[src/rtl/srrc_pkg.sv]
// Shared constants and types for the srrc filter input path.
package srrc_pkg;

  localparam int DATA_W     = 18;
  localparam int OSR        = 4;
  localparam int IMP_PERIOD = 21;

  typedef logic signed [DATA_W-1:0] sample_t;

  localparam sample_t IMP_AMP = 18'sd131071;

  // What a sample slot writes to x_out
  typedef enum logic [2:0] {
    SLOT_HOLD,     // no tick: x_out keeps its value
    SLOT_SYMBOL,   // phase 0 with data: pop head onto x_out
    SLOT_ZERO,     // stuffed zero
    SLOT_STARVED,  // phase 0 with empty FIFO: zero and flag underrun
    SLOT_IMPULSE   // impulse test peak
  } slot_e;

endpackage

[src/rtl/srrc_sym_fifo.sv]
// Symbol FIFO: synchronous, power-of-two depth, no write-to-read bypass.
module srrc_sym_fifo #(
  parameter  int DATA_W = 18,
  parameter  int DEPTH  = 4,
  localparam int AW     = (DEPTH > 1) ? $clog2(DEPTH) : 1,
  localparam int LW     = $clog2(DEPTH) + 1
) (
  input  logic              clk,
  input  logic              reset,
  input  logic              push,
  input  logic              pop,
  input  logic [DATA_W-1:0] din,
  output logic [DATA_W-1:0] dout,
  output logic [LW-1:0]     level,
  output logic              full,
  output logic              empty
);

  logic [DATA_W-1:0] mem [DEPTH];
  logic [AW-1:0]     wr_ptr;
  logic [AW-1:0]     rd_ptr;
  logic [LW-1:0]     count;
  logic              do_wr;
  logic              do_rd;

  function automatic logic [AW-1:0] next_ptr(input logic [AW-1:0] p);
    return (p == AW'(DEPTH - 1)) ? '0 : p + AW'(1);
  endfunction

  assign full  = (count == LW'(DEPTH));
  assign empty = (count == '0);
  assign do_wr = push && !full;
  assign do_rd = pop && !empty;
  assign dout  = mem[rd_ptr];
  assign level = count;

  // Storage write; contents need no reset
  always_ff @(posedge clk) begin
    if (do_wr) begin
      mem[wr_ptr] <= din;
    end
  end

  // Pointers and occupancy
  always_ff @(posedge clk or negedge reset) begin
    if (!reset) begin
      wr_ptr <= '0;
      rd_ptr <= '0;
      count  <= '0;
    end else begin
      if (do_wr) begin
        wr_ptr <= next_ptr(wr_ptr);
      end
      if (do_rd) begin
        rd_ptr <= next_ptr(rd_ptr);
      end
      case ({do_wr, do_rd})
        2'b10:   count <= count + LW'(1);
        2'b01:   count <= count - LW'(1);
        default: count <= count;
      endcase
    end
  end

endmodule

[src/rtl/srrc_feed_ctrl.sv]
// Input sequencer for srrc_filter: symbol FIFO, sample-rate strobe and
// OSR zero-stuffing onto x_out.
// Optional impulse test source enabled by SRRC_IMPULSE_TEST_EN.
module srrc_feed_ctrl #(
  parameter int DATA_W     = srrc_pkg::DATA_W,
  parameter int OSR        = srrc_pkg::OSR,
  parameter int SAMP_DIV   = 4,
  parameter int FIFO_DEPTH = 4
`ifdef SRRC_IMPULSE_TEST_EN
  ,
  parameter int IMP_PERIOD = srrc_pkg::IMP_PERIOD
`endif
) (
  input  logic                          clk,
  input  logic                          reset,
  input  logic                          en,
  input  logic signed [DATA_W-1:0]      sym_in,
  input  logic                          sym_valid,
  output logic                          sym_ready,
  output logic signed [DATA_W-1:0]      x_out,
  output logic                          samp_en,
  output logic [$clog2(OSR)-1:0]        phase,
  output logic                          underrun,
  input  logic                          clr_underrun,
  output logic [$clog2(FIFO_DEPTH):0]   fifo_level
`ifdef SRRC_IMPULSE_TEST_EN
  ,
  input  logic                          test_mode
`endif
);

  import srrc_pkg::*;

  localparam int PH_W  = $clog2(OSR);
  localparam int DIV_W = (SAMP_DIV > 1) ? $clog2(SAMP_DIV) : 1;

  logic [DIV_W-1:0]  div;
  logic [PH_W-1:0]   slot;
  logic              alive;
  logic              tick;
  logic              push;
  logic              pop;
  logic              fifo_full;
  logic              fifo_empty;
  logic [DATA_W-1:0] head;
  slot_e             slot_kind;

  assign tick      = en && (div == DIV_W'(SAMP_DIV - 1));
  assign sym_ready = alive && !fifo_full;
  assign push      = sym_valid && sym_ready;
  assign pop       = (slot_kind == SLOT_SYMBOL);

  srrc_sym_fifo #(
    .DATA_W (DATA_W),
    .DEPTH  (FIFO_DEPTH)
  ) u_fifo (
    .clk   (clk),
    .reset (reset),
    .push  (push),
    .pop   (pop),
    .din   (sym_in),
    .dout  (head),
    .level (fifo_level),
    .full  (fifo_full),
    .empty (fifo_empty)
  );

  // Accept symbols only from the first clock after reset release
  always_ff @(posedge clk or negedge reset) begin
    if (!reset) begin
      alive <= 1'b0;
    end else begin
      alive <= 1'b1;
    end
  end

  // Sample-rate divider, held at zero while idle
  always_ff @(posedge clk or negedge reset) begin
    if (!reset) begin
      div <= '0;
    end else if (!en || tick) begin
      div <= '0;
    end else begin
      div <= div + DIV_W'(1);
    end
  end

`ifdef SRRC_IMPULSE_TEST_EN
  localparam int IMP_W = (IMP_PERIOD > 1) ? $clog2(IMP_PERIOD) : 1;
  logic [IMP_W-1:0] imp_cnt;

  // Impulse period counter, counts ticks only while test mode runs
  always_ff @(posedge clk or negedge reset) begin
    if (!reset) begin
      imp_cnt <= '0;
    end else if (!en || !test_mode) begin
      imp_cnt <= '0;
    end else if (tick) begin
      imp_cnt <= (imp_cnt == IMP_W'(IMP_PERIOD - 1)) ? '0 : imp_cnt + IMP_W'(1);
    end
  end
`endif

  // Classify the current tick; slot is the phase this tick will carry
  always_comb begin
    slot_kind = SLOT_HOLD;
    if (tick) begin
`ifdef SRRC_IMPULSE_TEST_EN
      if (test_mode) begin
        slot_kind = (imp_cnt == '0) ? SLOT_IMPULSE : SLOT_ZERO;
      end else
`endif
      if (slot != '0) begin
        slot_kind = SLOT_ZERO;
      end else if (fifo_empty) begin
        slot_kind = SLOT_STARVED;
      end else begin
        slot_kind = SLOT_SYMBOL;
      end
    end
  end

  // Phase tracking: slot runs one step ahead of the published phase
  always_ff @(posedge clk or negedge reset) begin
    if (!reset) begin
      slot  <= '0;
      phase <= '0;
    end else if (!en) begin
      slot  <= '0;
      phase <= '0;
    end else if (tick) begin
      phase <= slot;
      slot  <= (slot == PH_W'(OSR - 1)) ? '0 : slot + PH_W'(1);
    end
  end

  // Sample strobe marks the cycle after a tick
  always_ff @(posedge clk or negedge reset) begin
    if (!reset) begin
      samp_en <= 1'b0;
    end else begin
      samp_en <= tick;
    end
  end

  // Output sample register
  always_ff @(posedge clk or negedge reset) begin
    if (!reset) begin
      x_out <= '0;
    end else if (!en) begin
      x_out <= '0;
    end else begin
      case (slot_kind)
        SLOT_SYMBOL:  x_out <= $signed(head);
        SLOT_IMPULSE: x_out <= DATA_W'(IMP_AMP);
        SLOT_ZERO:    x_out <= '0;
        SLOT_STARVED: x_out <= '0;
        default:      x_out <= x_out;
      endcase
    end
  end

  // Sticky underrun flag; a new underrun beats a simultaneous clear
  always_ff @(posedge clk or negedge reset) begin
    if (!reset) begin
      underrun <= 1'b0;
    end else if (slot_kind == SLOT_STARVED) begin
      underrun <= 1'b1;
    end else if (clr_underrun) begin
      underrun <= 1'b0;
    end
  end

endmodule

[config.mk]
export PLATFORM = asap7
export DESIGN_NAME = srrc_feed_ctrl
export DESIGN_NICKNAME = d
export VERILOG_FILES = /design/src/rtl/srrc_pkg.sv /design/src/rtl/srrc_sym_fifo.sv /design/src/rtl/srrc_feed_ctrl.sv
export SDC_FILE = /design/constraint.sdc
export NUM_CORES = 1
export LEC_CHECK = 0
export BUFFER_PORTS_ARGS = -buffer_cell BUFx4_ASAP7_75t_R
export CELL_PAD_IN_SITES_DETAIL_PLACEMENT = 0
export CELL_PAD_IN_SITES_GLOBAL_PLACEMENT = 2
export CORE_MARGIN = 1.2
export CORE_UTILIZATION = 35
export CORNER = BC
export DETAILED_ROUTE_END_ITERATION = 10
export PLACE_DENSITY_LB_ADDON = 0.3
export SYNTH_ARGS = -nofsm -noshare
export SYNTH_HDL_FRONTEND = slang
export SYNTH_SLANG_ARGS = --single-unit
[constraint.sdc]
# times in ps, capacitances in fF
create_clock -name clk -period 500 [get_ports clk]
set_input_delay 125 -clock clk [delete_from_list [all_inputs] [get_ports clk]]
set_output_delay 125 -clock clk [all_outputs]
set_load 3 [all_outputs]
* Yosys cells after proc, flatten, opt, wreduce, memory -nomap -nowiden
Memory sizes are Yosys's and may differ from the RTL's.
Cells that the tools add are included.
** Word-level totals
- Flip-flop bits (word level) :: 34
- Latch bits :: 0
- Memory bits (writable) :: 72
- ROM bits :: 0
- Input port bits :: 23
- Output and inout bits :: 26
- Logic and storage cells :: 62
- Memories :: 1
** Memory list
- u_fifo.mem :: depth 4, bits a word 18, read ports 1, clocked after memory_dff 0, write ports 1, RTL line srrc_sym_fifo.sv:19 : logic [DATA_W-1:0] mem [DEPTH];
** Cells by class
- Add/subtract/negate cells :: 6
- $mul :: 0
- Divide/modulo/power cells :: 0
- $lt $le $gt $ge :: 0
- Equality and inequality tests :: 13
- Shift operators :: 0
- Multiplexer cells :: 18
- Bitwise logic cells :: 0
- Reduce and logical (&&, ||, !) cells :: 14
** Operators by type and width (count)
- 18-bit one-hot mux with 3 select lines :: 1
- 2-bit 2-to-1 mux :: 11
- 18-bit 2-to-1 mux :: 1
- 2-bit == test (second input constant) :: 6
- 2-bit by 1-bit adder with 2-bit output (second input constant) :: 4
- 3-bit == test (second input constant) :: 2
- 3-bit one-hot mux with 2 select lines :: 1
- 2-bit nonzero test :: 3
- 1-bit logical AND :: 5
- 1-bit 2-to-1 mux :: 4
- 4-bit by 2-bit != test with 1-bit output (second input constant) :: 1
- 3-bit by 1-bit adder with 3-bit output (second input constant) :: 1
- 3-bit by 1-bit == test with 1-bit output (second input constant) :: 1
- 3-bit by 2-bit == test with 1-bit output (second input constant) :: 1
- 1-bit logical NOT :: 3
- 3-bit logical NOT :: 1
- 3-bit by 1-bit subtractor with 3-bit output (second input constant) :: 1
- 2-bit by 1-bit == test with 1-bit output (second input constant) :: 1
- 2-bit by 1-bit != test with 1-bit output (second input constant) :: 1
- 2-bit OR reduction :: 1
- 1-bit logical OR :: 1

* Depth between registers and ports, before layout
Gate-level depths: netlist of the first run.
- Word-level depth :: 8
- Depth in mapped cells :: 7
- Gate-level depth less buffers :: 4

* Hierarchy
From an unflattened synthesis of the first run, not the netlist that was laid out.
** Unflattened totals
- Cell total of the unflattened synthesis :: 513
- Area, all modules :: 70.042 um2
** Modules (own cells, without submodules)
- srrc_sym_fifo :: times used 1, cells each 419, area each 53.363 um2, seq. area each 23.649 um2
- srrc_feed_ctrl :: times used 1, cells each 94, area each 16.680 um2, seq. area each 10.235 um2

* Worst setup path before layout of the first run
No wires, ideal clock.
- Kind :: input to register
- From :: input port en
- To :: register u_fifo.rd_ptr[1]
- Setup time :: 14.7 ps
- Data arrival time :: 223.8 ps
- Data required time :: 485.3 ps
- Slack :: 261.5 ps
- Stages :: 5
- Buffers on the path :: 2
- Cell sequence :: BUFx2 > AND5x2 > BUFx3 > NAND2x1 > XNOR2x2
** Between the ends
- Longest elaborated chain between the ends :: 4
** Ends and longest elaborated chain
- start, declared :: RTL line srrc_feed_ctrl.sv:16 : input logic en,
- 1-bit logical AND :: RTL line srrc_feed_ctrl.sv:48 : assign tick = en && (div == DIV_W'(SAMP_DIV - 1));
- 2-bit 2-to-1 mux :: RTL line srrc_feed_ctrl.sv:107 : if (tick) begin
- 3-bit by 1-bit == test with 1-bit output :: RTL line srrc_feed_ctrl.sv:51 : assign pop = (slot_kind == SLOT_SYMBOL);
- 1-bit logical AND :: RTL line srrc_sym_fifo.sv:33 : assign do_rd = pop && !empty;
- end signal, assigned :: RTL line srrc_sym_fifo.sv:55 : rd_ptr <= next_ptr(rd_ptr);
- end, declared :: RTL line srrc_sym_fifo.sv:21 : logic [AW-1:0] rd_ptr;
Every way passes these cells.
A chain may end at the register's enable or synchronous reset.

* Worst setup path after layout of the first run
- From :: register u_fifo.wr_ptr[1]
- To :: memory u_fifo.mem[3][13]
** RTL lines
- start, declared :: RTL line srrc_sym_fifo.sv:20 : logic [AW-1:0] wr_ptr;
- start signal, assigned :: RTL line srrc_sym_fifo.sv:52 : wr_ptr <= next_ptr(wr_ptr);
- end, declared :: RTL line srrc_sym_fifo.sv:19
No word-level cell before the write port.

==> results of run 1 <==
## per-layer routing
metal	wire (um)	share of wire, %	vias up	GRT usage [%]
M1	-	-	1893	-
M2	720	47	2667	17.5
M3	676	44	190	11.7
M4	86	5.7	39	1.41
M5	39	2.6	0	2.11
M6	0	0	0	0
M7	0	0	-	0
## cell type report
| type | instances | area [sq um] |
|---|---|---|
| tap | 104 | 3.03 |
| inverter | 89 | 3.91 |
| timing repair buffer | 51 | 5.22 |
| clock buffer | 12 | 1.50 |
| fill | 1036 | 122 |
| multi-input combinational | 300 | 30.5 |
| tie | 35 | 1.53 |
| clock inverter | 4 | 0.394 |
| sequential | 106 | 33.9 |
## power groups by stage
stage          Sequential (mW)  Combinational (mW)  Clock (mW)
2_1_floorplan            0.592               0.539           0
3_5_place_dp             0.615               0.564           0
3_3_place_gp             0.614               0.562           0
5_1_grt                  0.609               0.600       0.207
4_1_cts                  0.602               0.567       0.199
6_report                 0.601               0.571       0.195
## worst min-delay path by stage
| stage | cells after the start | slack, ps | startpoint | to |
|---|---|---|---|---|
| 6_report | 1 | 36 | u_fifo.mem[1][2] | u_fifo.mem[1][2] |
| 5_1_grt | 1 | 37 | u_fifo.mem[1][2] | u_fifo.mem[1][2] |
| 4_1_cts | 1 | 36 | u_fifo.mem[1][2] | u_fifo.mem[1][2] |
| 3_5_place_dp | 1 | 35 | u_fifo.mem[1][2] | u_fifo.mem[1][2] |
| 3_3_place_gp | 1 | 35 | u_fifo.mem[1][2] | u_fifo.mem[1][2] |
| 2_1_floorplan | 1 | 34 | u_fifo.mem[1][2] | u_fifo.mem[1][2] |
## critical path: stages, from the launching register on
cell and delay [ps]:
DFFASRHQNx1 79, BUFx3 41, INVx1 67, AND3x1 72, OA21x2 29
## flip-flops by register name, indices dropped and copies added (netlist names)
register       flops
slot               2
alive              1
underrun           1
u_fifo.wr_ptr      2
samp_en            1
x_out             18
u_fifo.level       3
u_fifo.mem        72
div                2
phase              2
u_fifo.rd_ptr      2
## stage by stage
step / setup WS (ps) / hold WS (ps) / cell area, sq um / instances / util [%]
final: 192 / 35.6 / 80.0 / 701 / 39.6
after global routing: 179 / 37.1 / 80.0 / 701 / 39.6
after CTS: 192 / 35.6 / 80.0 / 701 / 39.6
after detailed placement: 179 / 35.3 / 78.1 / 685 / 38.7
after global placement: 179 / 35.0 / 78.1 / 685 / 38.7
after floorplan: 262 / 34.0 / 74.3 / 575 / -
## placed cells by master (no fill, tap or decap), types with 19 or more instances in the layout
cell type    Yosys  final
AO21x1          45     45
OA21x2          38     38
DFFASRHQNx1     34     34
BUFx4            0     57
OA211x2         39     39
DFFHQNx1        72     72
AO21x2          27     27
NOR2x1          20     20
OR4x1           19     19
INVx1           88     88
NAND2x1         38     38
TIEHIx1          1     35
AND4x1          37     37
## cells by family (layout without fill, tap and decap cells)
| group | after synthesis | after routing |
|---|---|---|
| AOI/OAI and AO/OA | 161 | 161 |
| other | 1 | 35 |
| DFF | 106 | 106 |
| xor gates and xnor gates | 5 | 5 |
| and+or+nand+nor | 134 | 134 |
| buffers and inverters | 134 | 156 |
==> impl_metrics.json, run 1 <==
{
  "cts_root_buf": "BUFx4",
  "p_seq_share_pct": 44.0,
  "hold_buffers": 0,
  "wl_per_cell_um": 2.17,
  "grt_pass1_vias": 4305,
  "synthTopCellsByArea": "DFFHQNx1 (29%), DFFASRHQNx1 (18%), OA211x2 (6.3%), AO21x1 (5.4%), OA21x2 (5.3%)",
  "clk_pin_slew_ps": 23,
  "ys_seq_area_share_pct": 46.6,
  "yosys.area_share.adder_pct": 0,
  "setup_violations": 0,
  "r2r_end": "u_fifo.mem[3][13]",
  "nets": 615,
  "clock-sinks": 106,
  "drtIter0Drc": 57,
  "clk_latency_ps": 50,
  "grt_first_pass_wirelength_um": 2370,
  "cts_tree": "built",
  "power_mw": 1.37,
  "cap_violations": 0,
  "cts_max_path_buffers": 2,
  "synth_cell_types": 36,
  "synthTopCellsByCount": "INVx1 (88), DFFHQNx1 (72), AO21x1 (45)",
  "synth_xor_area_share_pct": 1.10,
  "grt_usage_pct": 6.65,
  "syn_area_sq_um": 72.8,
  "start_util_pct": 36.1,
  "relSlewSlack_pct": 33.2,
  "p_int_uw": 886,
  "fin_skew_ps": 3.63,
  "start_kind": "flip-flop",
  "rows": 52,
  "diodes": 0,
  "drtAntennaViolNets": 0,
  "h-tree-depth": 3,
  "r2r_cells": 4,
  "synth_compound_area_share_pct": 23.0,
  "power.density_nw_per_um2": 17100,
  "cp-endpoint": "u_fifo.mem[3][13]",
  "drive_above_1_share_pct": 31.7,
  "yosysMostFrequentCell": "INVx1",
  "dieArea_sq_um": 283,
  "fin_crit_sh_pct": 61.7,
  "synth_flop_cell": "DFFHQNx1",
  "setup_tns_ps": 0,
  "hold_path.class": "reg -> reg",
  "critPathMaxFanout": 26,
  "vias": 4789,
  "viasPerCell": 6.83,
  "die_x_um": 16.8,
  "status": "complete, no violations",
  "cts-resized-gates": 0,
  "end_kind": "flip-flop",
  "ir_drop_uv": 3390,
  "report.final.slew_viol_count": 0,
  "gp_congestion": 0.522,
  "worstSetupStartpoint": "u_fifo.wr_ptr[1]",
  "synth_top_cell_by_area": "DFFHQNx1",
  "routed_wl_um": 1520,
  "synthSimpleGateAreaFrac_pct": 17.8,
  "ys_warn_count": 1,
  "die_h_um": 16.8,
  "fin_crit_ps": 308,
  "cp_data_arrival_time_ps": 352,
  "p_leak_nw": 43.9,
  "fmax_mhz": 3240,
  "port_buffers": 48,
  "combPwrFrac_pct": 41.8,
  "hold_violations": 0,
  "first_pass_iters": 4,
  "p_sw_share_pct": 35.2,
  "area_delta_synth_final_pct": 9.86,
  "critical_path_class": "reg -> reg",
  "synth.avg_cell_area_sq_um": 0.135,
  "synth-async-reset-ratio_pct": 32.1,
  "drc": 0,
  "synth_comb_area_leader": "compound AO/OA/AOI/OAI gates",
  "p_sw_uw": 481,
  "dpl.hpwl_um": 939,
  "rrSetupSlack_ps": 192,
  "required_ps": 543,
  "worst_pin_slew_ps": 214,
  "grt_max_degree": 74,
  "fp.coreArea_sq_um": 202,
  "cts_setup_buffers": 0,
  "ys_ff_latch": 106,
  "syn_inst": 541,
  "synth_top_cell_area_share_pct": 28.8,
  "grt_overflow": 0,
  "cts_buffers": 9,
  "num_io_pins": 49,
  "rsz0062_at_grt": "false",
  "p_clk_share_pct": 14.2,
  "r2r-start": "u_fifo.wr_ptr[1]"
}
Power figures use the tool's default switching activity.
==> run 2: changes to the inputs <==
==> constraint.sdc (replaced) <==
# times in ps, capacitances in fF
create_clock -name clk -period 300 [get_ports clk]
set_input_delay 75 -clock clk [delete_from_list [all_inputs] [get_ports clk]]
set_output_delay 75 -clock clk [all_outputs]
set_load 3 [all_outputs]
==> run 2 against run 1 <==
Effect of this change: register-to-register slack got worse by 130 ps; die area stayed put; sequential power up 63%; clock power grew 69%; clock skew barely moved; via count fell by 0.48%; flip-flop and latch count unchanged; final cell count increased by 1.0%; largest cell class unchanged; highest routed layer unchanged.
==> impl_metrics.json, run 2 (same netlist as run 1, synthesis figures left out) <==
{
  "grt_overflow": 0,
  "cts_tree": "built",
  "routed_wl_um": 1510,
  "port_buffers": 48,
  "dpl.hpwl_um": 961,
  "dieArea_sq_um": 283,
  "filler_cell_count": 1032,
  "critPathMaxFanout": 6,
  "report.final.slew_viol_count": 0,
  "dr_wl_m4_um": 84,
  "p_leak_nw": 44.6,
  "area_delta_synth_final_pct": 10.8,
  "wl_per_cell_um": 2.13,
  "setup_violations": 0,
  "cap_violations": 0,
  "cts_max_path_buffers": 2,
  "drtAntennaViolNets": 0,
  "first_pass_iters": 3,
  "fin_crit_ps": 247,
  "vias": 4766,
  "relSlewSlack_pct": 44.3,
  "clock-sinks": 106,
  "fmax_mhz": 4040,
  "cp_data_arrival_time_ps": 172,
  "combPwrFrac_pct": 42.7,
  "p_clk_share_pct": 14.4,
  "status": "complete, no violations",
  "largest_reg_flops": 72,
  "rrSetupSlack_ps": 59,
  "p_sw_uw": 798,
  "grt_max_degree": 74,
  "cts_buffers": 9,
  "fp.coreArea_sq_um": 202,
  "r2r-start": "u_fifo.level[2]",
  "cts_root_buf": "BUFx4",
  "top_register": "u_fifo.mem",
  "seq_area_sq_um": 33.9,
  "die_x_um": 16.8,
  "fin_skew_ps": 3.59,
  "rsz0062_at_grt": "false",
  "cts_setup_buffers": 0,
  "p_int_mw": 1.49,
  "wl_m2_um": 694,
  "grt_pass1_vias": 4331,
  "final_cell_mix": "INVx1 (88), DFFHQNx1 (72), BUFx4 (57)",
  "drive_above_1_share_pct": 32.5,
  "worst_pin_slew_ps": 178,
  "power.density_nw_per_um2": 28400,
  "nets": 622,
  "setup_tns_ps": 0,
  "critical_path_class": "reg -> out",
  "start_kind": "flip-flop",
  "start_util_pct": 36.1,
  "multiInputGateArea_sq_um": 30.5,
  "p_sw_share_pct": 34.9,
  "hold_path.class": "in -> async",
  "clk_pin_slew_ps": 24,
  "end_kind": "output pin",
  "cp-endpoint": "sym_ready",
  "worstSetupStartpoint": "u_fifo.level[1]",
  "r2r_cells": 4,
  "hold_buffers": 0,
  "diodes": 0,
  "grt_usage_pct": 6.56,
  "drc": 0,
  "ir_drop_uv": 6510,
  "fin_crit_sh_pct": 82.5,
  "die_h_um": 16.8,
  "rows": 52,
  "cts-resized-gates": 0,
  "gp_congestion": 0.509,
  "clk_latency_ps": 50,
  "final_common_cell": "INVx1",
  "place_area_sq_um": 78.7,
  "num_io_pins": 49,
  "final_cell_area_sq_um": 80.7,
  "viasPerCell": 6.73,
  "utilization_pct": 40.0,
  "required_ps": 225,
  "wl_m3_um": 690,
  "hold_violations": 0,
  "p_seq_share_pct": 42.9,
  "r2r_end": "u_fifo.mem[1][14]",
  "drtIter0Drc": 111,
  "grt_first_pass_wirelength_um": 2330,
  "h-tree-depth": 3
}
run 2: cell types whose count changed in the layout (fill, tap and decap cells not counted):
| cell | before | now |
|---|---|---|
| INVx4 | 1 | 2 |
| INVx3 | 0 | 3 |
| BUFx8 | 2 | 1 |
| BUFx3 | 2 | 8 |
| INVx5 | 3 | 0 |
| BUFx12 | 1 | 0 |
| BUFx6f | 1 | 2 |
| BUFx24 | 0 | 1 |
run 2: worst min path at each step:
stage	from	to	slack [ps]	cells after the start
4_1_cts	reset	u_fifo.level[2]	31	1
5_1_grt	reset	u_fifo.level[2]	29	1
3_5_place_dp	u_fifo.mem[2][2]	u_fifo.mem[2][2]	37	1
3_3_place_gp	u_fifo.mem[1][2]	u_fifo.mem[1][2]	35	1
6_report	reset	u_fifo.level[2]	32	1
2_1_floorplan	u_fifo.mem[1][2]	u_fifo.mem[1][2]	34	1
run 2: power groups by stage:
stage | Clock [mW] | Combinational (mW) | Sequential (mW)
6_report | 0.329 | 0.978 | 0.982
3_5_place_dp | 0 | 0.973 | 1.00
2_1_floorplan | 0 | 0.899 | 0.987
4_1_cts | 0.333 | 0.977 | 0.983
3_3_place_gp | 0 | 0.970 | 1.00
5_1_grt | 0.350 | 1.03 | 0.994
run 2: final cells by class:
cell class / instances / share of cell area, %
flip-flops and latches: 106 / 42.0
clock buffers: 11 / 1.90
well taps: 104 / 3.76
multi-input cells: 300 / 37.8
clock inverters: 5 / 0.488
tie cells: 35 / 1.90
repair buffers: 58 / 7.30
inverters: 89 / 4.84
run 2: metal layers:
layer,track usage [%],share of wire (%),vias up
M1,-,-,1907
M7,0,0,-
M4,1.47,5.6,40
M6,0,0,0
M5,1.84,2.5,0
M2,16.5,46,2598
M3,12.2,46,221
run 2: worst max-delay path: stages, from the launching register on:
cell and delay (ps):
DFFASRHQNx1 64, NAND2x2 20, OA21x2 18, BUFx4 19
run 2: stage by stage:
step                setup WS, ps  hold slack [ps]  cells  total power [mW]
finish                      52.5             31.8    708              2.29
CTS                         50.3             31.5    708              2.29
global placement            46.3             35.5    692              1.97
floorplan                    112             34.0    575              1.89
detailed placement          44.9             36.8    692              1.98
global route                45.2             29.0    708              2.37
